File: config.mk
export PLATFORM = ihp-sg13g2
export DESIGN_NAME = clq_dispatch
export DESIGN_NICKNAME = d
export VERILOG_FILES = /design/src/rtl/clq_dispatch_pkg.sv /design/src/rtl/clq_dispatch_rr_arbiter.sv /design/src/rtl/clq_dispatch.sv
export SDC_FILE = /design/constraint.sdc
export NUM_CORES = 1
export LEC_CHECK = 0
export BUFFER_PORTS_ARGS = -buffer_cell sg13g2_buf_2
export CORE_MARGIN = 17
export CORE_UTILIZATION = 55
export CTS_BUF_LIST = sg13g2_buf_8 sg13g2_buf_16
export CTS_CLUSTER_SIZE = 7
export DETAILED_ROUTE_END_ITERATION = 10
export PLACE_DENSITY_LB_ADDON = 0.25
export SLEW_MARGIN = 20
export SYNTH_ARGS = -nofsm -noshare
export SYNTH_HDL_FRONTEND = slang
export SYNTH_SLANG_ARGS = --single-unit
export TNS_END_PERCENT = 20
File: constraint.sdc
create_clock -name clk -period 3.65 [get_ports clk]
set_clock_uncertainty 0.15 [all_clocks]
set_input_delay 0.9125 -clock clk [delete_from_list [all_inputs] [get_ports clk]]
set_output_delay 0.9125 -clock clk [all_outputs]
set_load 0.01 [all_outputs]
File: src/rtl/clq_dispatch_pkg.sv
// clq_dispatch_pkg: shared SAT types and constants for the CLQ dispatch block.
package clq_dispatch_pkg;
    localparam int LIT_IDX_MAX = 127;
    localparam int CLQ_DEPTH = 64;
    typedef logic [$clog2(LIT_IDX_MAX+1):0] lit_t;
    typedef logic [$clog2(CLQ_DEPTH)-1:0] ptr_t;
    typedef enum logic [1:0] {IDLE, LOOKUP, DISPATCH} state_t;
endpackage

File: src/rtl/clq_dispatch_rr_arbiter.sv
// rr_arbiter: grants the first requester at or above base, wrapping modulo N.
module rr_arbiter #(
    parameter int N = 4
) (
    input  logic [N-1:0]         req,
    input  logic [$clog2(N)-1:0] base,
    output logic [N-1:0]         grant,
    output logic                 found
);
    int sel;
    // Second pass overrides the wrapped pick with the lowest index at or above base.
    always_comb begin
        sel = 0;
        found = 1'b0;
        for (int k = N-1; k >= 0; k--) if (req[k]) begin sel = k; found = 1'b1; end
        for (int k = N-1; k >= 0; k--) if (req[k] && k >= int'(base)) sel = k;
        grant = found ? N'(1) << sel : '0;
    end
endmodule

File: src/rtl/clq_dispatch.sv
// clq_dispatch: looks up CLQ head nodes for unit literals and starts free BCP engines round-robin.
// Optional CLQ_DISPATCH_DEDUP_EN discards literals already in flight and counts them in dup_cnt.
module clq_dispatch
    import clq_dispatch_pkg::*;
#(
    parameter int NUM_BCP = 4,
    parameter int DROP_CNT_W = 16
) (
    input  logic                  clk,
    input  logic                  rst_n,
    input  lit_t                  uc_lit,
    input  logic                  uc_valid,
    output logic                  uc_ready,
    output lit_t                  clq_uc_rqst,
    output logic                  clq_uc_rqst_valid,
    input  ptr_t                  clq_init_ptr,
    input  logic                  clq_init_ptr_valid,
    output logic [NUM_BCP-1:0]    bcp_start,
    output ptr_t                  bcp_init_ptr,
    output lit_t                  bcp_lit,
    input  logic [NUM_BCP-1:0]    bcp_done,
    output logic [DROP_CNT_W-1:0] drop_cnt,
`ifdef CLQ_DISPATCH_DEDUP_EN
    output logic [DROP_CNT_W-1:0] dup_cnt,
`endif
    output logic                  idle
);
    localparam int PW = $clog2(NUM_BCP);

    state_t state, state_n;
    lit_t hold_lit;
    ptr_t hold_ptr;
    logic [NUM_BCP-1:0] inflight, grant;
    logic [PW-1:0] rr_ptr, rr_n;
    logic found, drop_inc, dup;

    rr_arbiter #(.N(NUM_BCP)) u_arb (
        .req(~inflight),
        .base(rr_ptr),
        .grant(grant),
        .found(found)
    );

`ifdef CLQ_DISPATCH_DEDUP_EN
    lit_t eng_lit [NUM_BCP];
    logic [NUM_BCP-1:0] match;
    always_comb begin
        match = '0;
        for (int k = 0; k < NUM_BCP; k++) match[k] = inflight[k] && eng_lit[k] == uc_lit;
        dup = |match;
    end
    always_ff @(posedge clk or posedge rst_n) begin
        if (rst_n) begin
            dup_cnt <= '0;
            for (int k = 0; k < NUM_BCP; k++) eng_lit[k] <= '0;
        end else begin
            if (state == IDLE && uc_valid && dup && dup_cnt != '1) dup_cnt <= dup_cnt + 1'b1;
            for (int k = 0; k < NUM_BCP; k++) if (bcp_start[k]) eng_lit[k] <= hold_lit;
        end
    end
`else
    assign dup = 1'b0;
`endif

    always_comb begin
        state_n = state;
        uc_ready = 1'b0;
        clq_uc_rqst = '0;
        clq_uc_rqst_valid = 1'b0;
        bcp_start = '0;
        bcp_init_ptr = '0;
        bcp_lit = '0;
        rr_n = rr_ptr;
        drop_inc = 1'b0;
        unique case (state)
            IDLE: begin
                uc_ready = 1'b1;
                state_n = (uc_valid && !dup) ? LOOKUP : IDLE;
            end
            LOOKUP: begin
                clq_uc_rqst = hold_lit;
                clq_uc_rqst_valid = 1'b1;
                drop_inc = !clq_init_ptr_valid;
                state_n = clq_init_ptr_valid ? DISPATCH : IDLE;
            end
            DISPATCH: if (found) begin
                bcp_start = grant;
                bcp_init_ptr = hold_ptr;
                bcp_lit = hold_lit;
                state_n = IDLE;
                for (int k = 0; k < NUM_BCP; k++)
                    if (grant[k]) rr_n = (k == NUM_BCP-1) ? '0 : PW'(k+1);
            end
            default: state_n = IDLE;
        endcase
        idle = state == IDLE && inflight == '0;
    end

    always_ff @(posedge clk or posedge rst_n) begin
        if (rst_n) begin
            state <= IDLE;
            hold_lit <= '0;
            hold_ptr <= '0;
            inflight <= '0;
            rr_ptr <= '0;
            drop_cnt <= '0;
        end else begin
            state <= state_n;
            if (uc_ready && uc_valid) hold_lit <= uc_lit;
            if (state == LOOKUP && clq_init_ptr_valid) hold_ptr <= clq_init_ptr;
            inflight <= (inflight & ~bcp_done) | bcp_start;
            rr_ptr <= rr_n;
            if (drop_inc && drop_cnt != '1) drop_cnt <= drop_cnt + 1'b1;
        end
    end
endmodule
# --- Word-level counts from Yosys, hierarchy flattened ---
# Cells that the tools add are included.
classes:
  add_sub_neg: 1
  n_lt_le_gt_ge: 3
  n_eq_ne: 4
  shift: 1
  muxes: 30
  bitwise_logic: 4
  reduce_logical: 12
op_table:
  columns: ["operator", "n"]
  rows:
  - ["$mux W2", 13]
  - ["$mux W8", 3]
  - ["$add A16 B1 Y16 const B", 1]
  - ["$ne A16 B16 Y1 const B", 1]
  - ["$mux W4", 3]
  - ["$mux W6", 2]
  - ["$mux W1", 8]
  - ["$not A4 Y4", 2]
  - ["$logic_and A1 B1 Y1", 7]
  - ["$pmux W2 S3", 1]
  - ["$and A4 B4 Y4", 1]
  - ["$ge A1 B2 Y1 const A", 2]
  - ["$logic_not A4 Y1", 1]
  - ["$or A4 B4 Y4", 1]
  - ["$reduce_bool A4 Y1", 1]
  - ["$shl A1 B2 Y4 const A", 1]
  - ["$reduce_and A3 Y1", 1]
  - ["$eq A2 B1 Y1 const B", 1]
  - ["$eq A2 B2 Y1 const B", 1]
  - ["$ge A2 B2 Y1 const A", 1]
  - ["$logic_not A2 Y1", 1]
  - ["$ne A2 B2 Y1 const B", 1]
  - ["$logic_not A1 Y1", 1]
word_totals:
  regBits: 38
  in_bits: 22
  out_inout_bits: 45
  wordCells: 61

# --- Longest topological paths before layout ---
# Gate-level depths: netlist (run 1).
depth:
  word_depth: 14
  mapped_depth: 6

# --- Modules after synthesis ---
# A second synthesis (run 1) with hierarchy kept.
hier_totals:
  cells_unflattened: 191
  hier_area_um2: 3436.4
modules_own_cells:
  columns: ["mod", "instances", "cells_per_inst", "area_per_inst_um2"]
  rows:
  - ["clq_dispatch", 1, 170, 3244.1]
  - ["rr_arbiter", 1, 21, 192.3]

# --- Worst setup path after synthesis (run 1) ---
# OpenSTA, ideal clock, no wires.
synth_timing:
  path_type: "reg-to-output"
  from: "register inflight[2]"
  to: "output port bcp_start[1]"
  t_arrival_ps: 933
  required_ps: 2588
  slack_ps: 1654
  path_stages_with_launch: 6
  path_buffers: 0
  cell_sequence: "dfrbpq_1 > nand2b_1 > o21ai_1 > a221oi_1 > and2_1 > and2_1"
synth_between:
  elab_chain_len: 12
  elab_cells_between_ends: 16
  cone_classes: "shift: 1; mux: 13; bitwise: 1; reduce/logical: 1"
synth_rtl:
  columns: ["item", "line", "source"]
  rows:
  - ["start, declared", "clq_dispatch.sv:33", "logic [NUM_BCP-1:0] inflight, grant;"]
  - ["start signal, assigned", "clq_dispatch.sv:111", "inflight <= (inflight & ~bcp_done) | bcp_start;"]
  - ["$not A4 Y4 (*)", "clq_dispatch.sv:38", ".req(~inflight),"]
  - ["$mux W2 (3 in a row)", "clq_dispatch_rr_arbiter.sv:15", "for (int k = N-1; k >= 0; k--) if (req[k]) begin sel = k; found = 1'b1; end"]
  - ["$mux W2 (4 in a row)", "clq_dispatch_rr_arbiter.sv:16", "for (int k = N-1; k >= 0; k--) if (req[k] && k >= int'(base)) sel = k;"]
  - ["$shl A1 B2 Y4", "clq_dispatch_rr_arbiter.sv:17", "grant = found ? N'(1) << sel : '0;"]
  - ["$mux W4", "clq_dispatch_rr_arbiter.sv:17", null]
  - ["$mux W4 (*)", "clq_dispatch.sv:86", "DISPATCH: if (found) begin"]
  - ["$mux W4 (*)", "clq_dispatch.sv:75", "unique case (state)"]
  - ["end, declared", "clq_dispatch.sv:18", "output logic [NUM_BCP-1:0] bcp_start,"]
# Every way passes the cells marked *; elsewhere a longest branch is shown, timed or not.

# --- Worst setup path in the final report (run 1) ---
# Same ends and word-level chain as after synthesis.

==> results.py, run 1 <==
metrics = {
    "drt": {
        "detail-route-antenna-nets": 0,
        "routed_wl_um": 6170,
        "metal2_length_um": 3140,
        "routed-wl-metal3_um": 2930,
        "drt_iter0_drc": 43,
        "remaining_drc_errors": 0,
        "wl_metal4_um": 102,
        "via_count": 1414,
        "viasPerCell": 5.52,
        "wl_per_cell_um": 24.1,
        "dr.pass1.iters": 4,
    },
    "grt": {
        "grt_pass1_wl_um": 9900,
        "grt_pass1_vias": 1534,
        "grt_start_max_net_pins": 9,
        "grt-ovfl-total": 0,
        "antenna_found_initial": 0,
        "track_usage_pct": 7.39,
    },
    "hold_path": {
        "hold_depth": 1,
        "min_to": "drop_cnt[9]",
        "min-delay-start": "drop_cnt[9]",
        "min_path_type": "flop to flop",
    },
    "setup_path": {
        "worstPathMaxFanout": 7,
        "r2r_slack_ns": 2.11,
        "worst-r2r-cell-count": 5,
        "end_kind": "output port",
        "r2r_end": "drop_cnt[9]",
        "worstReg2RegStart": "drop_cnt[0]",
        "start_kind": "flop",
        "crit_arrival_ns": 1.30,
        "critPathRequiredTime_ns": 2.59,
        "worstSetupPathType": "flop to output port",
    },
    "timing": {
        "finalHoldViolations": 0,
        "max_clock_freq_mhz": 423,
        "slew_violations": 0,
        "finalSetupViolations": 0,
        "max_slew.worst_pin.slew_ns": 0.388,
        "hold_ws_ns": 0.135,
        "maxSlewHeadroom_pct": 84.5,
        "drv_fanout": 0,
        "min_period_over_period_pct": 64.8,
        "rsz0062_at_grt": "no",
        "period_needed_ns": 2.36,
        "final.setup.tns_ns": 0,
    },
    "synth": {
        "avgSynthCellArea_um2": 18.9,
        "seq_area_frac_synth_pct": 56.6,
        "synth_area_um2": 3290,
        "yosys_warnings": 1,
        "yosysTopAreaCell": "dfrbpq_1",
        "syn-instance-count": 174,
        "synth-seq-cells": 38,
        "netlist.area_leader.share_pct": 56.6,
        "syn-num-nets": 196,
        "synthTopCellsByArea": "dfrbpq_1 57%, mux2_1 8.3%, and2_1 7.2%",
        "netlist-cell-type-count": 24,
    },
    "layout": {
        "areaGrowthSynthToFinish_pct": 26.1,
        "seqCellArea_um2": 1860,
        "multi_input_area_um2": 1340,
        "num-nets-final": 278,
        "antennaDiodeCount": 0,
        "fin_cells": 256,
        "drive_above_1_share_pct": 30.5,
        "fillers": 234,
    },
    "clock_network": {
        "clk_pin_slew_ns": 0.03,
        "hold_buffers": 0,
        "clkSinkCount": 38,
        "cts_root_buf": "buf_8",
        "cts_tree": "done",
        "clk_latency_ns": 0.17,
        "cts_buffers": 9,
        "htree_levels": 3,
        "postCtsSetupBuffers": 0,
        "clock_path_buffers": 2,
        "cts_resized": 0,
    },
    "power_and_ir_drop": {
        "switching_share_pct": 20.2,
        "p_seq_share_pct": 60.3,
        "ir_drop_mv": 9.43,
        "p_int_uw": 943,
        "clockPowerShare_pct": 24.3,
        "p_per_area_nw_per_um2": 285,
        "p_sw_uw": 239,
        "p_leak_uw": 0.117,
        "pwr-share-comb_pct": 15.4,
    },
    "floorplan": {
        "die_h_um": 111,
        "floorplan.initialDensity_pct": 59.7,
        "fp.dieW_um": 111,
        "rows": 19,
        "nWellTaps": 0,
        "die_area_um2": 12400,
        "core_area_um2": 5520,
        "ios": 67,
    },
    "placed_design": {
        "dp_hpwl_um": 4830,
        "dp_cells": 245,
        "portBuffers": 66,
        "gp_congestion": 0.578,
    },
    "outcome": {
        "status": "finished, final reports clean",
    },
    "run": {
        "max_cap_violations": 0,
    },
}
power groups by stage:
stage                     Clock, uW  Sequential (uW)  Combinational, uW
after floorplan                   0              711                110
after global routing            309              725                202
final                           287              713                182
after detailed placement          0              719                182
after CTS                       292              715                183
after global placement            0              716                178
critical path, stage by stage (launching register included):
cell	delay (ns)
dfrbpq_1	0.24
nand2b_1	0.11
o21ai_1	0.06
a221oi_1	0.37
and2_1	0.19
and2_1	0.09
buf_2	0.08
placed cells by master (no fill, tap or decap), drive strengths merged, types with 5 or more instances in the layout:
cell type   n
mux2       15
dfrbpq     38
nand2b      9
o21ai       8
a21oi       6
nor2b       6
nand3       5
buf        84
nor2        7
inv        14
xnor2      11
nand4       5
nand2       9
and2       26
stage by stage:
stage | power (uW) | setup slack [ns] | area, um^2 | utilization (%)
finish | 1180 | 1.29 | 4150 | 75.2
global route | 1240 | 1.18 | 4150 | 75.2
CTS | 1190 | 1.30 | 4150 | 75.2
detailed placement | 901 | 1.49 | 3930 | 71.2
global placement | 893 | 1.53 | 3930 | 71.2
floorplan | 821 | 1.65 | 3290 | -
Yosys cell counts:
| master | instances |
|---|---|
| a221oi_1 | 1 |
| nor4_2 | 1 |
| and4_2 | 1 |
| buf_1 | 4 |
| nor2_1 | 7 |
| a21o_1 | 1 |
| and4_1 | 3 |
| nand2b_1 | 9 |
| nand4_1 | 5 |
| xnor2_1 | 11 |
| mux2_1 | 15 |
| xor2_1 | 3 |
| dfrbpq_1 | 38 |
| o21ai_1 | 8 |
| nor2b_1 | 5 |
| and2_1 | 26 |
| nand2_1 | 9 |
| a21oi_1 | 6 |
| nor2b_2 | 1 |
| nand3_1 | 5 |
| nor4_1 | 1 |
| inv_1 | 12 |
| and3_1 | 1 |
| nor3_1 | 1 |
cell type report:
class	instances	area share, %
clock buffers	9	5.12
clock inverters	2	0.262
flip-flops and latches	38	44.9
repair buffers	75	16.0
inverters	12	1.57
multi-input cells	120	32.2
sequential cells by signal, summed over array words and instances, names as in the netlist:
name	flops
rr_ptr	2
drop_cnt	16
hold_ptr	6
inflight	4
state	2
hold_lit	8
how the worst max path moves through the flow:
stage	startpoint	to	slack (ns)	cells after the start
after global placement	inflight[2]	bcp_start[1]	1.53	6
after global routing	inflight[2]	bcp_start[1]	1.18	6
after CTS	inflight[2]	bcp_start[1]	1.30	6
final	inflight[2]	bcp_start[1]	1.29	6
after floorplan	inflight[2]	bcp_start[1]	1.65	5
after detailed placement	inflight[2]	bcp_start[1]	1.49	6
per-layer routing:
layer   vias to the layer above  track usage [%]  part of all wire, %
Metal2                      626             18.4                   51
Metal1                      771                -                    -
Metal5                        -                0                    0
Metal4                        0            0.271                  1.7
Metal3                       17             11.7                   47
cells by family after synthesis:
family          count (synthesis)  share of synthesized area, %
simple gates                   75                          21.4
flops                          38                          56.6
compound gates                 16                          4.69
buf+inv                        16                          2.87
mux                            15                          8.27
xor+xnor                       14                          6.17
No activity file was read; power rests on OpenSTA's default activity.
==> run 2, diff against run 1 <==
--- a/config.mk
+++ b/config.mk
@@ -5,9 +5,10 @@
 export SDC_FILE = /design/constraint.sdc
 export NUM_CORES = 1
 export LEC_CHECK = 0
+export ABC_AREA = 1
 export BUFFER_PORTS_ARGS = -buffer_cell sg13g2_buf_2
 export CORE_MARGIN = 17
-export CORE_UTILIZATION = 55
+export CORE_UTILIZATION = 52
 export CTS_BUF_LIST = sg13g2_buf_8 sg13g2_buf_16
 export CTS_CLUSTER_SIZE = 7
 export DETAILED_ROUTE_END_ITERATION = 10
==> constraint.sdc (replaced) <==
create_clock -name clk -period 2.4 [get_ports clk]
set_clock_uncertainty 0.15 [all_clocks]
set_input_delay 0.6 -clock clk [delete_from_list [all_inputs] [get_ports clk]]
set_output_delay 0.6 -clock clk [all_outputs]
set_load 0.01 [all_outputs]
==> run 2 against run 1 <==
Synthesized area grew 10%. Hold slack gained 0.0024 ns. Routed wire length grew 6.5%. Critical path depth grew 5. Cell count grew 34%. Count of clock-buffer cells in the layout is the same. Largest cell class unchanged.
==> results.py, run 2 <==
metrics = {
    "outcome": {
        "status": "finished, final reports clean",
    },
    "layout": {
        "num-nets-final": 365,
        "areaGrowthSynthToFinish_pct": 23.3,
        "largest-register": "drop_cnt",
        "layout_commonest_cell": "buf_2",
        "largest_register_ffs": 16,
        "final_util_pct": 67.8,
        "reg_top3": "drop_cnt x16, hold_lit x8, hold_ptr x6",
        "layout_common_cells": "67 x buf_2, 52 x nor2_1, 47 x inv_1",
        "antennaDiodeCount": 0,
        "drive_above_1_share_pct": 24.2,
    },
    "timing": {
        "min_period_over_period_pct": 89.2,
        "final.setup.tns_ns": 0,
        "maxSlewHeadroom_pct": 89.6,
        "finalHoldViolations": 0,
        "max_clock_freq_mhz": 467,
        "max_slew.worst_pin.slew_ns": 0.260,
        "period_needed_ns": 2.14,
        "setup_slack_ns": 0.259,
        "finalSetupViolations": 0,
        "slew_violations": 0,
        "rsz0062_at_grt": "no",
        "drv_fanout": 0,
    },
    "power_and_ir_drop": {
        "p_leak_uw": 0.155,
        "p_per_area_nw_per_um2": 398,
        "ir_drop_mv": 3.55,
    },
    "hold_path": {
        "min-delay-start": "hold_ptr[2]",
        "min_path_type": "flop to flop",
    },
    "synth": {
        "syn-instance-count": 259,
        "netlist-cell-type-count": 20,
        "synth_top_flop_cell": "dfrbpq_1",
        "synth-seq-cells": 38,
        "synth_area_um2": 3630,
        "yosys-top-cells-count": "52 x nor2_1, 46 x nand2_1, 45 x inv_1",
        "seq_area_frac_synth_pct": 51.3,
        "avgSynthCellArea_um2": 14.0,
        "netlist.area_leader.share_pct": 51.3,
        "synthTopCellsByArea": "dfrbpq_1 51%, nor2_1 10%, nand2_1 9.2%",
        "yosys.cell_count.top_type": "nor2_1",
        "syn-num-nets": 281,
        "yosys_warnings": 1,
        "yosysTopAreaCell": "dfrbpq_1",
    },
    "run": {
        "max_cap_violations": 0,
    },
    "grt": {
        "grt-ovfl-total": 0,
        "antenna_found_initial": 0,
        "track_usage_pct": 6.65,
        "grt_pass1_vias": 1768,
        "grt_use_metal3_pct": 11.0,
        "grt_util_metal4_pct": 0,
        "grt_pass1_wl_um": 10300,
        "metal2_usage_pct": 16.3,
        "grt_start_max_net_pins": 9,
        "busiest_layer": "Metal2",
    },
    "drt": {
        "via_count": 1727,
        "routed_wl_um": 6570,
        "routed-wl-metal3_um": 3020,
        "metal2_length_um": 3510,
        "wl_metal4_um": 47,
        "dr.pass1.iters": 4,
        "detail-route-antenna-nets": 0,
        "wl_per_cell_um": 19.2,
        "remaining_drc_errors": 0,
        "viasPerCell": 5.03,
        "drt_iter0_drc": 78,
    },
    "setup_path": {
        "worstSetupPathType": "flop to flop",
        "end_kind": "flop",
        "crit_arrival_ns": 2.04,
        "worstPathMaxFanout": 8,
        "worstReg2RegStart": "drop_cnt[0]",
        "start_kind": "flop",
        "critPathRequiredTime_ns": 2.30,
        "startpoint": "drop_cnt[0]",
    },
    "floorplan": {
        "ios": 67,
        "nWellTaps": 0,
        "floorplan.initialDensity_pct": 55.0,
        "core_area_um2": 6590,
        "die_area_um2": 13800,
        "fp.dieW_um": 118,
        "die_h_um": 118,
        "rows": 21,
    },
    "placed_design": {
        "dp_hpwl_um": 5280,
        "pre_cts_ws_ns": 0.264,
        "gp_congestion": 0.566,
        "portBuffers": 66,
    },
    "clock_network": {
        "htree_levels": 3,
        "clock_path_buffers": 2,
        "cts_resized": 0,
        "hold_buffers": 0,
        "clk_latency_ns": 0.17,
        "clkSinkCount": 38,
        "postCtsSetupBuffers": 0,
        "clk_pin_slew_ns": 0.03,
        "cts_buffers": 9,
        "cts_root_buf": "buf_8",
        "cts_tree": "done",
    },
}
[run 2: changes by cell type after synthesis, sizes merged, moves of 10 or more]
| cell | change |
|---|---|
| nor2 | +46 |
| and2 | -26 |
| inv | +33 |
| a21oi | +10 |
| nand2 | +40 |
| nand3 | +15 |
| mux2 | -14 |
[run 2: area by class of cell]
class	instances	area [um^2]
fill	354	2120
sequential	38	1860
multi-input combinational	169	1440
timing repair buffer	80	702
inverter	45	245
clock buffer	9	212
clock inverter	2	10.9
[run 2: final timing paths]
check | slack (ns) | endpoint | cells past startpoint
worst max-delay path | 0.26 | drop_cnt[7] | 11
worst min-delay path | 0.14 | hold_ptr[2] | 2
worst max register to register | 0.26 | drop_cnt[7] | 11
worst min register to register | 0.14 | hold_ptr[2] | 2
max in group asynchronous | 0.99 | hold_ptr[4] | 4
min in group asynchronous | 0.58 | inflight[2] | 2
[run 2: logic make-up after synthesis]
logic type,after synthesis,synth area share (%)
multiplexers,1,0.500
flip-flops,38,51.3
AND/OR/NAND/NOR,134,29.5
buffers and inverters,52,9.00
AO/OA/AOI/OAI,26,6.50
XOR/XNOR,8,3.20
[run 2: power breakdown]
group | switching, uW | total, uW | internal, uW
Clock | 160 | 437 | 277
Sequential | 42.1 | 1030 | 988
Combinational | 178 | 312 | 134
Total | 380 | 1780 | 1400
[run 2: worst max-delay path: stages (launching register included)]
cell,delay (ns)
dfrbpq_1,0.23
nand2_2,0.10
nor3_2,0.14
nand3_1,0.21
nor3_2,0.18
nand3_1,0.20
nor3_2,0.13
nand3_1,0.26
nand2_2,0.13
buf_1,0.17
nand2_1,0.08
nand2_1,0.04
[run 2: through the flow]
stage / hold slack, ns / instances / total power [uW] / instance area (um^2)
detailed placement: 0.133 / 332 / 1350 / 4250
global placement: 0.130 / 332 / 1340 / 4250
floorplan: 0.119 / 259 / 1240 / 3630
finish: 0.137 / 343 / 1780 / 4470
global route: 0.159 / 343 / 1860 / 4470
CTS: 0.141 / 343 / 1790 / 4470
[run 2: routing by layer]
metal	vias to the layer above	share of wire, %
Metal3	16	46
Metal2	721	53
Metal1	990	-
Metal5	-	0
Metal4	0	0.72
==> run 3, diff against run 2 <==
--- a/config.mk
+++ b/config.mk
@@ -8,11 +8,10 @@
 export ABC_AREA = 1
 export BUFFER_PORTS_ARGS = -buffer_cell sg13g2_buf_2
 export CORE_MARGIN = 17
-export CORE_UTILIZATION = 52
+export CORE_UTILIZATION = 30
 export CTS_BUF_LIST = sg13g2_buf_8 sg13g2_buf_16
 export CTS_CLUSTER_SIZE = 7
 export DETAILED_ROUTE_END_ITERATION = 10
-export PLACE_DENSITY_LB_ADDON = 0.25
 export SLEW_MARGIN = 20
 export SYNTH_ARGS = -nofsm -noshare
 export SYNTH_HDL_FRONTEND = slang
==> run 3 against run 2 <==
Hold slack improved by 0.0018 ns. Cell count increased by 0.58%. Die area grew 50%. Global-route usage down 1.6 points. Largest cell class unchanged. Combinational power is 3% higher.
==> results.py, run 3 (same netlist as run 2, synthesis figures left out) <==
metrics = {
    "outcome": {
        "status": "finished, final reports clean",
    },
    "floorplan": {
        "core_area_um2": 11600,
        "rows": 28,
        "die_area_um2": 20700,
        "floorplan.initialDensity_pct": 31.3,
        "fp.dieW_um": 144,
        "die_h_um": 144,
        "ios": 67,
        "nWellTaps": 0,
    },
    "layout": {
        "reg_top3": "drop_cnt x16, hold_lit x8, hold_ptr x6",
        "final_util_pct": 38.7,
        "areaGrowthSynthToFinish_pct": 23.7,
        "num-nets-final": 367,
        "drive_above_1_share_pct": 24.1,
        "antennaDiodeCount": 0,
        "layout_commonest_cell": "buf_2",
        "largest_register_ffs": 16,
        "largest-register": "drop_cnt",
        "fillers": 772,
        "fin_area_um2": 4490,
        "layout_common_cells": "67 x buf_2, 52 x nor2_1, 47 x inv_1",
    },
    "setup_path": {
        "r2r_slack_ns": 0.40,
        "end_kind": "output port",
        "worstPathMaxFanout": 8,
        "worstReg2RegStart": "drop_cnt[0]",
        "start_kind": "flop",
        "setup.worst_path.end": "bcp_init_ptr[4]",
        "crit_arrival_ns": 1.29,
        "worstSetupPathType": "flop to output port",
        "worst-r2r-cell-count": 11,
        "critPathRequiredTime_ns": 1.65,
        "r2r_end": "drop_cnt[3]",
        "startpoint": "state[1]",
    },
    "timing": {
        "finalHoldViolations": 0,
        "period_needed_ns": 2.04,
        "max_clock_freq_mhz": 490,
        "maxSlewHeadroom_pct": 90.9,
        "setup_slack_ns": 0.358,
        "hold_ws_ns": 0.139,
        "max_slew.worst_pin.slew_ns": 0.228,
        "slew_violations": 0,
        "min_period_over_period_pct": 85.1,
        "final.setup.tns_ns": 0,
        "finalSetupViolations": 0,
        "drv_fanout": 0,
        "rsz0062_at_grt": "no",
    },
    "drt": {
        "detail-route-antenna-nets": 0,
        "drt_iter0_drc": 120,
        "routed_wl_um": 7310,
        "viasPerCell": 5.11,
        "dr.pass1.iters": 4,
        "wl_per_cell_um": 21.2,
        "via_count": 1762,
        "remaining_drc_errors": 0,
    },
    "clock_network": {
        "clkSinkCount": 38,
        "clock_path_buffers": 2,
        "cts_tree": "done",
        "cts_resized": 0,
        "hold_buffers": 0,
        "postCtsSetupBuffers": 0,
        "clk_pin_slew_ns": 0.03,
        "cts_root_buf": "buf_8",
        "clk_latency_ns": 0.17,
        "cts_buffers": 9,
        "htree_levels": 3,
    },
    "grt": {
        "grt_start_max_net_pins": 9,
        "grt-ovfl-total": 0,
        "antenna_found_initial": 0,
        "grt_pass1_wl_um": 11300,
        "track_usage_pct": 5.01,
        "grt_pass1_vias": 1836,
    },
    "placed_design": {
        "portBuffers": 66,
        "gp_congestion": 0.541,
        "pre_cts_ws_ns": 0.410,
        "dp_hpwl_um": 5940,
        "placed_cell_area_um2": 4260,
    },
    "power_and_ir_drop": {
        "p_per_area_nw_per_um2": 400,
        "p_leak_uw": 0.458,
        "ir_drop_mv": 4.01,
    },
    "hold_path": {
        "min_path_type": "flop to flop",
        "min-delay-start": "hold_ptr[2]",
    },
    "run": {
        "max_cap_violations": 0,
    },
}
run 3: per-layer routing:
metal   vias up  track usage, %  wire length [um]  part of all wire, %
Metal5        -               0                 0                    0
Metal4        0               0               122                  1.7
Metal2      738            12.5              3930                   54
Metal3       27            8.07              3260                   45
Metal1      997               -                 -                    -
run 3: worst min-delay path by stage:
stage | to | slack, ns | cells after the start
final | hold_ptr[2] | 0.14 | 2
after global routing | hold_ptr[4] | 0.16 | 2
after CTS | hold_ptr[3] | 0.14 | 2
after detailed placement | hold_ptr[3] | 0.14 | 2
after global placement | hold_ptr[2] | 0.13 | 2
after floorplan | hold_ptr[0] | 0.12 | 2
run 3: metrics by stage:
stage | std cells | total power (uW)
after floorplan | 259 | 1240
final | 345 | 1790
after CTS | 345 | 1810
after detailed placement | 334 | 1360
after global placement | 334 | 1350
after global routing | 345 | 1880
run 3: area by class of cell:
class,instances,area (um^2),area share (%)
Timing Repair Buffer,82,717,16.0
Clock buffer,9,212,4.73
Inverter,45,245,5.46
Multi-Input combinational cell,169,1440,32.1
Sequential cell,38,1860,41.5
Clock inverter,2,10.9,0.243
run 3: power breakdown:
part	internal [uW]	switching, uW
combinational	134	187
clock	277	166
sequential	987	40.2
total	1400	394
run 3: worst max-delay path: stages, from the launching register on:
cell and delay, ns:
dfrbpq_1 0.19, inv_1 0.04, nor2_1 0.09, inv_1 0.10, nor2_1 0.18, inv_1 0.17
buf_2 0.15, nor2_1 0.09, buf_2 0.10
